## src/rtl/shifter_pkg.sv

```systemverilog
// Shared constants for the shift/rotate engine: mode codes and FSM state encoding.
package shifter_pkg;

  localparam logic [2:0] MODE_LSL = 3'b000;
  localparam logic [2:0] MODE_LSR = 3'b001;
  localparam logic [2:0] MODE_ASR = 3'b010;
  localparam logic [2:0] MODE_ROL = 3'b011;
  localparam logic [2:0] MODE_ROR = 3'b100;

  typedef enum logic [1:0] {
    S_IDLE  = 2'd0,
    S_SHIFT = 2'd1,
    S_DONE  = 2'd2
  } state_t;

endpackage

```

## src/rtl/seq_shifter_shift_step.sv

```systemverilog
// Combinational step of the shifter: moves val by k (0..STEP) positions in the given mode.
// carry is the last bit that left val during this step, 0 when k is 0.
module shift_step
  import shifter_pkg::*;
#(
  parameter int WIDTH = 16,
  parameter int STEP  = 1,
  parameter int KW    = $clog2(STEP + 1)
) (
  input  logic [WIDTH-1:0] val,
  input  logic [KW-1:0]    k,
  input  logic [2:0]       mode,
  output logic [WIDTH-1:0] shifted,
  output logic             carry
);

  // Unrolled chain of single-bit moves; positions beyond k pass the value through.
  always_comb begin
    shifted = val;
    carry   = 1'b0;
    for (int i = 0; i < STEP; i++) begin
      if (i < int'(k)) begin
        case (mode)
          MODE_LSL: begin
            carry   = shifted[WIDTH-1];
            shifted = {shifted[WIDTH-2:0], 1'b0};
          end
          MODE_LSR: begin
            carry   = shifted[0];
            shifted = {1'b0, shifted[WIDTH-1:1]};
          end
          MODE_ASR: begin
            carry   = shifted[0];
            shifted = {shifted[WIDTH-1], shifted[WIDTH-1:1]};
          end
          MODE_ROL: begin
            carry   = shifted[WIDTH-1];
            shifted = {shifted[WIDTH-2:0], shifted[WIDTH-1]};
          end
          MODE_ROR: begin
            carry   = shifted[0];
            shifted = {shifted[0], shifted[WIDTH-1:1]};
          end
          default: ;
        endcase
      end
    end
  end

endmodule

```

## src/rtl/seq_shifter.sv

```systemverilog
// Multi-cycle shift/rotate engine with start/busy/done handshake and carry-out.
// Handshake: start is taken only in IDLE; busy is high while shifting; done pulses one cycle with result/carry valid.
module seq_shifter
  import shifter_pkg::*;
#(
  parameter int WIDTH   = 16,
  parameter int SHAMT_W = 5,
  parameter int STEP    = 1
) (
  input  logic               clk,
  input  logic               reset,
  input  logic               start,
  input  logic [WIDTH-1:0]   value_in,
  input  logic [SHAMT_W-1:0] amount,
  input  logic [2:0]         mode,
  output logic               busy,
  output logic               done,
  output logic [WIDTH-1:0]   result,
  output logic               carry,
  output logic [1:0]         fsm_state
);

  localparam int KW = $clog2(STEP + 1);

  state_t             state;
  state_t             state_nx;
  logic [WIDTH-1:0]   val_r;
  logic [WIDTH-1:0]   val_nx;
  logic [SHAMT_W-1:0] cnt_r;
  logic [2:0]         mode_r;
  logic               carry_r;
  logic               step_carry;
  logic [KW-1:0]      k_step;

  always_comb begin
    k_step = (cnt_r > SHAMT_W'(STEP)) ? KW'(STEP) : KW'(cnt_r);
  end

  shift_step #(
    .WIDTH (WIDTH),
    .STEP  (STEP),
    .KW    (KW)
  ) u_step (
    .val     (val_r),
    .k       (k_step),
    .mode    (mode_r),
    .shifted (val_nx),
    .carry   (step_carry)
  );

  always_ff @(posedge clk or posedge reset) begin
    if (reset) state <= S_IDLE;
    else       state <= state_nx;
  end

  always_comb begin
    state_nx = state;
    case (state)
      S_IDLE:  if (start) state_nx = S_SHIFT;
      S_SHIFT: if (cnt_r == '0) state_nx = S_DONE;
      S_DONE:  state_nx = S_IDLE;
      default: state_nx = S_IDLE;
    endcase
  end

  always_comb begin
    busy      = (state == S_SHIFT);
    done      = (state == S_DONE);
    fsm_state = state;
  end

  // Pass-through modes start with a zero count so they finish like amount==0.
  always_ff @(posedge clk or posedge reset) begin
    if (reset) begin
      val_r   <= '0;
      cnt_r   <= '0;
      mode_r  <= MODE_LSL;
      carry_r <= 1'b0;
      result  <= '0;
      carry   <= 1'b0;
    end else begin
      case (state)
        S_IDLE: begin
          if (start) begin
            val_r   <= value_in;
            mode_r  <= mode;
            carry_r <= 1'b0;
            cnt_r   <= (mode > MODE_ROR) ? '0 : amount;
          end
        end
        S_SHIFT: begin
          if (cnt_r != '0) begin
            val_r   <= val_nx;
            carry_r <= step_carry;
            cnt_r   <= cnt_r - SHAMT_W'(k_step);
          end else begin
            result <= val_r;
            carry  <= carry_r;
          end
        end
        default: ;
      endcase
    end
  end

endmodule

```

## config.mk

```make
export PLATFORM = ihp-sg13g2
export DESIGN_NAME = seq_shifter
export DESIGN_NICKNAME = d
export VERILOG_FILES = /design/src/rtl/shifter_pkg.sv /design/src/rtl/seq_shifter_shift_step.sv /design/src/rtl/seq_shifter.sv
export SDC_FILE = /design/constraint.sdc
export NUM_CORES = 1
export LEC_CHECK = 0
export ABC_AREA = 1
export BUFFER_PORTS_ARGS = -buffer_cell sg13g2_buf_4
export CAP_MARGIN = 10
export CORE_MARGIN = 17
export CORE_UTILIZATION = 56
export CTS_CLUSTER_SIZE = 4
export DETAILED_ROUTE_END_ITERATION = 7
export PLACE_DENSITY = 0.88
export SLEW_MARGIN = 20
export SYNTH_ARGS = -nofsm -noshare
export SYNTH_HDL_FRONTEND = slang
export SYNTH_SLANG_ARGS = --single-unit
```

## constraint.sdc

```tcl
create_clock -name clk -period 1.8 [get_ports clk]
set_clock_uncertainty 0.1 [all_clocks]
set_input_delay 0.36 -clock clk [delete_from_list [all_inputs] [get_ports clk]]
set_output_delay 0.36 -clock clk [all_outputs]
set_load 0.005 [all_outputs]
```

**After elaboration in Yosys (flattened, before gate mapping)**

Index checks and enable logic that the tools add are counted.

- Order comparisons: 3
- $add $sub $neg: 1
- Reduce and logical (&&, ||, !) cells: 13
- Multiplexer cells: 18
- Bitwise operators: 1
- Equality and inequality tests: 13

Operators with widths:

| kind | number |
|---|---|
| $pmux W16 S5 | 1 |
| $mux W16 | 3 |
| $pmux W16 S2 | 1 |
| $mux W5 | 3 |
| $pmux W5 S2 | 1 |
| $eq A3 B2 Y1 const B | 2 |
| $ne A2 B1 Y1 const B | 3 |
| $ne A6 B1 Y1 const B | 1 |
| $reduce_and A2 Y1 | 3 |
| $reduce_and A6 Y1 | 1 |
| $gt A5 B1 Y1 const B | 1 |
| $logic_not A5 Y1 | 1 |
| $ne A5 B1 Y1 const B | 1 |
| $reduce_and A5 Y1 | 1 |
| $reduce_bool A5 Y1 | 1 |
| $sub A5 B1 Y5 | 1 |
| $mux W1 | 4 |
| $mux W2 | 2 |
| $ne A2 B2 Y1 const B | 2 |
| $pmux W1 S2 | 2 |
| $pmux W2 S2 | 1 |
| $eq A3 B1 Y1 const B | 1 |
| $eq A3 B3 Y1 const B | 1 |
| $gt A3 B3 Y1 const B | 1 |
| 10 further kinds | 10 |

- Bits in registers: 44
- Output and inout port bits: 21
- Word-level logic and storage cells: 57

**Depth between registers and ports, before layout**

Gate-level depths: netlist (run 1).

- Word-level depth: 6
- Depth in mapped cells: 10

**Hierarchy**

A second synthesis (run 1) with hierarchy kept.

- Cell total of the unflattened synthesis: 345
- Area total of the unflattened synthesis: 4,730.1 µm²

By module, submodules not included:

| module | instances | area each (µm²) | seq. area each (µm²) | cells each |
|---|---|---|---|---|
| seq_shifter | 1 | 3,764.8 | 2,155.5 | 228 |
| shift_step | 1 | 965.3 | 0.0 | 117 |

**Least setup slack after synthesis (run 1)**

Ideal clock, no wire load.

- Path type: in2reg
- Start point: input start
- End point: register val_r[1]
- Required time: 1,584 ps
- Buffers on the path: 2
- Data arrival time: 945 ps
- Cell stages on the path: 8
- Library setup time: 116 ps
- Slack: 639 ps
- Cell sequence: nand3b_1 -> buf_4 -> nand2_2 -> nand2_2 -> buf_8 -> nor2b_2 -> nand2_2 -> nand2_2

- Longest elaborated chain between the ends: 2

Ends and longest elaborated chain:

| element | line | text |
|---|---|---|
| start, declared | seq_shifter.sv:12 | `input logic start,` |
| $ne A2 B2 Y1 (no source line) | - |  |
| $reduce_and A5 Y1 (no source line) | - |  |
| end signal, assigned | seq_shifter.sv:85 | `val_r <= value_in;` |
| end signal, assigned | seq_shifter.sv:93 | `val_r <= val_nx;` |
| end, declared | seq_shifter.sv:27 | `logic [WIDTH-1:0] val_r;` |

No other way between the ends.
A chain may end at the register's enable or synchronous reset.

**Worst setup path in the final report (run 1)**

- Start point: register state[0] (netlist: fsm_state[0])
- End point: output busy

- Longest elaborated chain between the ends: 1

Ends and longest elaborated chain:

| element | line | text |
|---|---|---|
| start, declared | seq_shifter.sv:25 | `state_t state;` |
| start signal, assigned | seq_shifter.sv:53 | `else state <= state_nx;` |
| $eq A2 B1 Y1 | seq_shifter.sv:67 | `busy = (state == S_SHIFT);` |
| end, declared | seq_shifter.sv:16 | `output logic busy,` |

No other way between the ends.

==> impl_metrics.toml, run 1 <==
[routing]
drt_iter0_drc = 108
dr.pass1.iters = 4
drc = 0
wl_mm = 7.82
wire_per_inst_um = 22.1
viasPerCell = 5.78
final_antenna_net_count = 0
vias = 2047

[layout]
antennaDiodeCount = 0
drive_above_1_share_pct = 25.1
nNetsFinal = 379
fillers = 367
syn_to_final_growth_pct = 18.9

[grt]
grt_pass1_vias = 2166
overflow = 0
antenna_found_initial = 0
grt_max_degree = 9
grt_pass1_wl_mm = 13.3
grt_usage_pct = 7.64

[clock_tree]
insertion_delay_ps = 230
cts.sinks = 44
cts.path.max_buffers = 2
root_buffer = "buf_4"
cts_buffers = 9
htreeDepth = 3
cts_tree = "done"
cts-hold-fix-buffers = 0
cts_setup_buffers = 0
cts_resized = 0
path_clk_slew_ps = 40

[min_path]
min_path_type = "register to register"
min-delay-start = "carry_r$_DFFE_PP0P_"

[synth]
ys_seq_elements = 44
yosys_warnings = 1
synth_cells = 280
ys.flop_type = "dfrbpq_1"
yosysTopAreaCell = "dfrbpq_1"
ys_types = 24
syn_area_um2 = 4430
synth_fp_nets = 307
syn_avg_cell_area_um2 = 15.8
ys_top_cells_by_count = "nand2_1 (74), dfrbpq_1 (44), nand3_1 (34), nand2b_1 (18), mux2_1 (17)"
ys_seq_area_share_pct = 48.6
synth_top_cell_area_share_pct = 48.6
synth.area.top_cells = "dfrbpq_1 (49%), nand2_1 (12%), mux2_1 (7.0%)"
synth.most_common_cell = "nand2_1"

[timing]
hold_viol = 0
max_slew.worst_pin.slew_ps = 306
setup_violations = 0
relSlewSlack_pct = 87.8
min_period_ps = 1470
max_freq_ghz = 0.681
rsz0062_at_grt = "no"
period_share_pct = 81.6
fin_setup_tns_ps = 0
drv_slew = 0
drv_fanout = 0

[floorplanning]
rows = 23
core_area_um2 = 7680
die_area_um2 = 15100
pin_count = 48
die_h_um = 123
die_width_um = 123
taps = 0
start_util_pct = 57.8

[place]
gp_congestion = 0.492
dpl.hpwl_mm = 6.05
io_buffers = 47

[setup_path]
arrival_ps = 1010
ff2ff_setup_slack_ps = 370
cp-start-kind = "register"
timing.rr.start = "cnt_r[2]$_DFFE_PP0P_"
path_class = "register to output pin"
critPathMaxFanout = 8
startpoint = "fsm_state[0]$_DFFE_PP0P_"
cp.required_ps = 1340
end_kind = "output pin"

[job]
cap_violations = 0

[run_status]
status = "complete, no violations"
placed cells by master, fill, tap and decap left out, drive strengths merged:
cell type,netlist,layout
nand2,88,88
buf,13,83
dfrbpq,44,44
nand3,34,34
nand2b,18,18
mux2,17,17
inv,12,16
nor2b,15,15
nor2,13,13
o21ai,10,10
a21oi,6,6
nand3b,4,4
and2,2,2
nand4,1,1
and3,1,1
nor3,1,1
a21o,1,1
worst paths after layout:
check | end | cells past startpoint
max in group asynchronous | result[4]$_DFFE_PP0P_ | 4
hold / removal | carry$_DFFE_PP0P_ | 2
setup / recovery | busy | 4
setup reg to reg | result[6]$_DFFE_PP0P_ | 5
hold reg to reg | carry$_DFFE_PP0P_ | 2
min in group asynchronous | cnt_r[0]$_DFFE_PP0P_ | 2
state kept, by name, indices dropped and copies added (netlist names):
name       count
mode_r         3
cnt_r          5
carry          1
carry_r        1
fsm_state      2
result        16
val_r         16
layer usage:
layer / global-route usage, % / wire (µm) / up-vias
Metal2: 20.2 / 4100 / 897
Metal5: 0 / 68 / -
Metal4: 0 / 322 / 7
Metal3: 11.5 / 3320 / 57
Metal1: - / - / 1086
metrics by stage:
stage	utilization (%)	setup slack [ps]	hold slack, ps	instances	instance area [µm²]
global placement	66.7	455	182	341	5120
global route	68.7	222	187	354	5270
floorplan	-	364	171	280	4430
finish	68.7	331	196	354	5270
CTS	68.7	328	197	354	5270
detailed placement	66.7	367	187	341	5120
cells by family after synthesis:
group / Yosys count / synth area share [%]
AND/OR/NAND/NOR: 177 / 34.9
flip-flops: 44 / 48.6
buffers and inverters: 25 / 5.97
AO/OA/AOI/OAI: 17 / 3.56
multiplexers: 17 / 6.96
layout make-up:
type	instances	area, µm²	share of cell area (%)
Sequential cell	44	2160	40.9
Multi-Input combinational cell	211	2010	38.2
Timing Repair Buffer	74	882	16.7
Clock buffer	9	131	2.48
Inverter	12	68.9	1.31
Clock inverter	4	21.8	0.413
worst max-delay path: stages, from the launching register on:
cell      delay (ps)
dfrbpq_1         220
nand2_2          130
inv_2             80
buf_1            200
buf_4            150
Power of run 1 is not shown: default switching activity piles up to over one toggle a cycle in this logic, so the estimate is an artifact.
==> run 2, diff against run 1 <==
CORE_UTILIZATION = 51   (was 56)
PLACE_DENSITY = 0.85   (was 0.88)
clock period = 1.3 ns   (was 1.8 ns; I/O delays follow)
==> impl_metrics.toml, run 2 (synthesized netlist as in run 1, its figures left out) <==
[routing]
wire_per_inst_um = 22.6
metal4WireLength_um = 294
viasPerCell = 5.68
drt-metal2-wl_mm = 4.35
drc = 0
dr.max_layer_used = "Metal4"
final_antenna_net_count = 0
wl_mm = 8.12
dr.pass1.iters = 4
wl_metal3_mm = 3.48
vias = 2039
drt_iter0_drc = 120

[floorplanning]
taps = 0
die_h_um = 127
die_area_um2 = 16200
core_area_um2 = 8400
rows = 24
die_width_um = 127
start_util_pct = 52.8
pin_count = 48

[clock_tree]
insertion_delay_ps = 240
root_buffer = "buf_4"
htreeDepth = 3
path_clk_slew_ps = 50
cts.sinks = 44
cts_buffers = 9
cts_tree = "done"
cts.path.max_buffers = 2

[layout]
drive_above_1_share_pct = 28.1
mostFrequentLayoutCells = "nand2_1 (74), buf_4 (58), dfrbpq_1 (44), nand3_1 (34), buf_1 (21)"
regArea_um2 = 2160
reg_top3 = "result: 16 flops, val_r: 16 flops, cnt_r: 5 flops"
multi_input_area_um2 = 2020
fin_util_pct = 64.6
syn_to_final_growth_pct = 22.5
nNetsFinal = 384
stdcell_area_um2 = 5430
fillers = 427
mostFrequentLayoutCell = "nand2_1"
antennaDiodeCount = 0

[place]
preCtsSetupSlack_ps = 42.1
dpl_cell_area_um2 = 5210
dpl.hpwl_mm = 6.27
gp_congestion = 0.490
io_buffers = 47

[setup_path]
ff2ff_setup_slack_ps = 20
arrival_ps = 1290
cp-start-kind = "register"
critPathMaxFanout = 8
timing.rr.start = "cnt_r[1]$_DFFE_PP0P_"
r2r-end = "val_r[5]$_DFFE_PP0P_"
cp.required_ps = 1320
worst_r2r_path_depth = 9
path_class = "register to register"
end_kind = "register"

[timing]
max_slew.worst_pin.slew_ps = 245
drv_slew = 0
relSlewSlack_pct = 90.2
hold_viol = 0
period_share_pct = 98.4
drv_fanout = 0
max_freq_ghz = 0.782
min_period_ps = 1280
setup_violations = 0
rsz0062_at_grt = "yes"
hold-worst-slack_ps = 98.9
setup_slack_ps = 21.4

[job]
cap_violations = 0

[grt]
grt_usage_pct = 7.38
grt_pass1_vias = 2025
antenna_found_initial = 0
grt_max_degree = 9
grt_pass1_wl_mm = 13.0
overflow = 0

[run_status]
status = "complete, no violations"

[min_path]
min-delay-start = "amount[4]"
hold_end = "cnt_r[4]$_DFFE_PP0P_"
hold-path-cell-count = 3
min_path_type = "input port to register"
==> run 2: cell count changes in the layout (fill, tap and decap cells not counted) <==
cell	before	now
inv_2	2	4
buf_2	2	3
inv_1	14	12
buf_4	56	58
nor2_2	1	2
buf_8	0	6
buf_1	25	21
nor2_1	12	11
==> run 2: critical path, stage by stage, from the launching register on <==
cell and delay, ps:
dfrbpq_1 210, nor2_2 120, nand3_1 130, buf_4 110, nand2_2 40, nand2_2 70, nand2_2 80, buf_2 160
nand2_1 90, nand2_2 40
==> run 2: stage by stage <==
stage | setup TNS, ps | std cells
finish | 0 | 359
global route | -1110 | 359
CTS | 0 | 355
detailed placement | 0 | 341
global placement | 0 | 341
floorplan | 0 | 280
==> run 2: worst max-delay path by stage <==
| stage | from | to | slack [ps] | cells past startpoint |
|---|---|---|---|---|
| floorplan | fsm_state[0]$_DFFE_PP0P_ | val_r[1]$_DFFE_PP0P_ | 240 | 9 |
| global placement | cnt_r[2]$_DFFE_PP0P_ | result[9]$_DFFE_PP0P_ | 100 | 6 |
| detailed placement | cnt_r[2]$_DFFE_PP0P_ | result[6]$_DFFE_PP0P_ | 40 | 6 |
| CTS | cnt_r[2]$_DFFE_PP0P_ | result[6]$_DFFE_PP0P_ | 3 | 6 |
| global route | cnt_r[1]$_DFFE_PP0P_ | val_r[7]$_DFFE_PP0P_ | -70 | 10 |
| finish | cnt_r[1]$_DFFE_PP0P_ | val_r[5]$_DFFE_PP0P_ | 20 | 9 |
==> run 2: area by class of cell <==
| class | count | area share, % |
|---|---|---|
| inverter | 12 | 1.34 |
| clock inverter | 4 | 0.401 |
| sequential | 44 | 39.7 |
| clock buffer | 9 | 2.41 |
| multi-input combinational | 211 | 37.2 |
| timing repair buffer | 79 | 19.0 |
==> run 2: per-layer routing <==
layer / track usage, % / vias up
Metal5: 0 / -
Metal4: 0 / 0
Metal3: 11.1 / 48
Metal2: 19.3 / 895
Metal1: - / 1096
==> run 2: timing repair <==
action,in CTS,in global routing
resized for setup,0,6
setup endpoints to repair,10,34
setup buffers,1,4
pin swaps,1,2
hold buffers,0,0
Power of run 2 is left out for the same reason.
==> run 3, diff against run 2 <==
RECOVER_POWER = 50   (was unset)
==> impl_metrics.toml, run 3 (synthesized netlist as in run 1, its figures left out) <==
[grt]
grt_usage_pct = 7.38
grt_pass1_vias = 2025
overflow = 0
grt_pass1_wl_mm = 13.0
grt_max_degree = 9
antenna_found_initial = 0

[timing]
min_period_ps = 1270
relSlewSlack_pct = 90.2
fin_setup_tns_ps = 0
max_freq_ghz = 0.787
drv_slew = 0
max_slew.worst_pin.slew_ps = 245
setup_slack_ps = 29.5
setup_violations = 0
rsz0062_at_grt = "yes"
drv_fanout = 0
hold_viol = 0
period_share_pct = 97.7

[setup_path]
path_class = "register to register"
end_kind = "register"
cp.required_ps = 1320
arrival_ps = 1290
cp-start-kind = "register"
critPathMaxFanout = 8

[clock_tree]
cts_buffers = 9
insertion_delay_ps = 240
root_buffer = "buf_4"
cts.sinks = 44
cts.path.max_buffers = 2
cts_tree = "done"
htreeDepth = 3
path_clk_slew_ps = 40

[place]
preCtsSetupSlack_ps = 42.1
io_buffers = 47
dpl.hpwl_mm = 6.27
dpl_cell_area_um2 = 5210
gp_congestion = 0.490

[job]
cap_violations = 0

[layout]
reg_top3 = "result: 16 flops, val_r: 16 flops, cnt_r: 5 flops"
antennaDiodeCount = 0
syn_to_final_growth_pct = 20.9
mostFrequentLayoutCells = "nand2_1 (74), buf_4 (57), dfrbpq_1 (44), nand3_1 (34), buf_1 (25)"
mostFrequentLayoutCell = "nand2_1"
drive_above_1_share_pct = 26.5
stdcell_area_um2 = 5360
nNetsFinal = 384

[routing]
viasPerCell = 5.67
drc = 0
wl_mm = 8.10
dr.pass1.iters = 4
wire_per_inst_um = 22.6
final_antenna_net_count = 0
vias = 2034
drt_iter0_drc = 112

[floorplanning]
start_util_pct = 52.8
die_h_um = 127
die_area_um2 = 16200
rows = 24
pin_count = 48
core_area_um2 = 8400
taps = 0
die_width_um = 127

[min_path]
min_path_type = "input port to register"

[run_status]
status = "complete, no violations"
-- run 3: through the flow --
stage	std cells	hold WS (ps)	utilization (%)
after floorplan	280	171	-
after global placement	341	193	62.0
after detailed placement	341	195	62.0
after CTS	355	94.0	63.9
after global routing	359	83.1	63.8
final	359	98.5	63.8
-- run 3: cell type report --
cell class	count	area [µm²]
repair buffers	79	967
multi-input cells	211	2020
flip-flops and latches	44	2160
inverters	12	70.8
clock inverters	4	21.8
clock buffers	9	131
fillers	436	3040
-- run 3: repair_timing --
| item | 4_1_cts | 5_1_grt |
|---|---|---|
| endpoints found under the setup margin | 10 | 34 |
| setup buffers | 1 | 4 |
| pin swaps | 1 | 2 |
| hold buffers | 0 | 0 |
| resized for setup | 0 | 6 |
-- run 3: worst max-delay path: stages (launching register included) --
cell	delay [ps]
dfrbpq_1	210
nor2_2	120
nand3_1	130
buf_4	110
nand2_2	40
nand2_2	70
nand2_2	80
buf_2	150
nand2_1	90
nand2_2	40
-- run 3: final timing paths --
path	from	end	cells after the start	slack, ps
min	amount[4]	cnt_r[4]$_DFFE_PP0P_	3	100
min reg2reg	carry_r$_DFFE_PP0P_	carry$_DFFE_PP0P_	2	210
max	cnt_r[2]$_DFFE_PP0P_	val_r[5]$_DFFE_PP0P_	9	30
min in group asynchronous	reset	result[11]$_DFFE_PP0P_	2	410
max reg2reg	cnt_r[2]$_DFFE_PP0P_	val_r[5]$_DFFE_PP0P_	9	30
max in group asynchronous	reset	val_r[2]$_DFFE_PP0P_	4	140
-- run 3: metal layers --
layer,wire length [µm],vias to the layer above,global-route usage [%]
Metal1,-,1095,-
Metal2,4350,889,19.3
Metal3,3470,50,11.1
Metal4,280,0,0
Metal5,0,-,0
Power of run 3 is left out for the same reason.
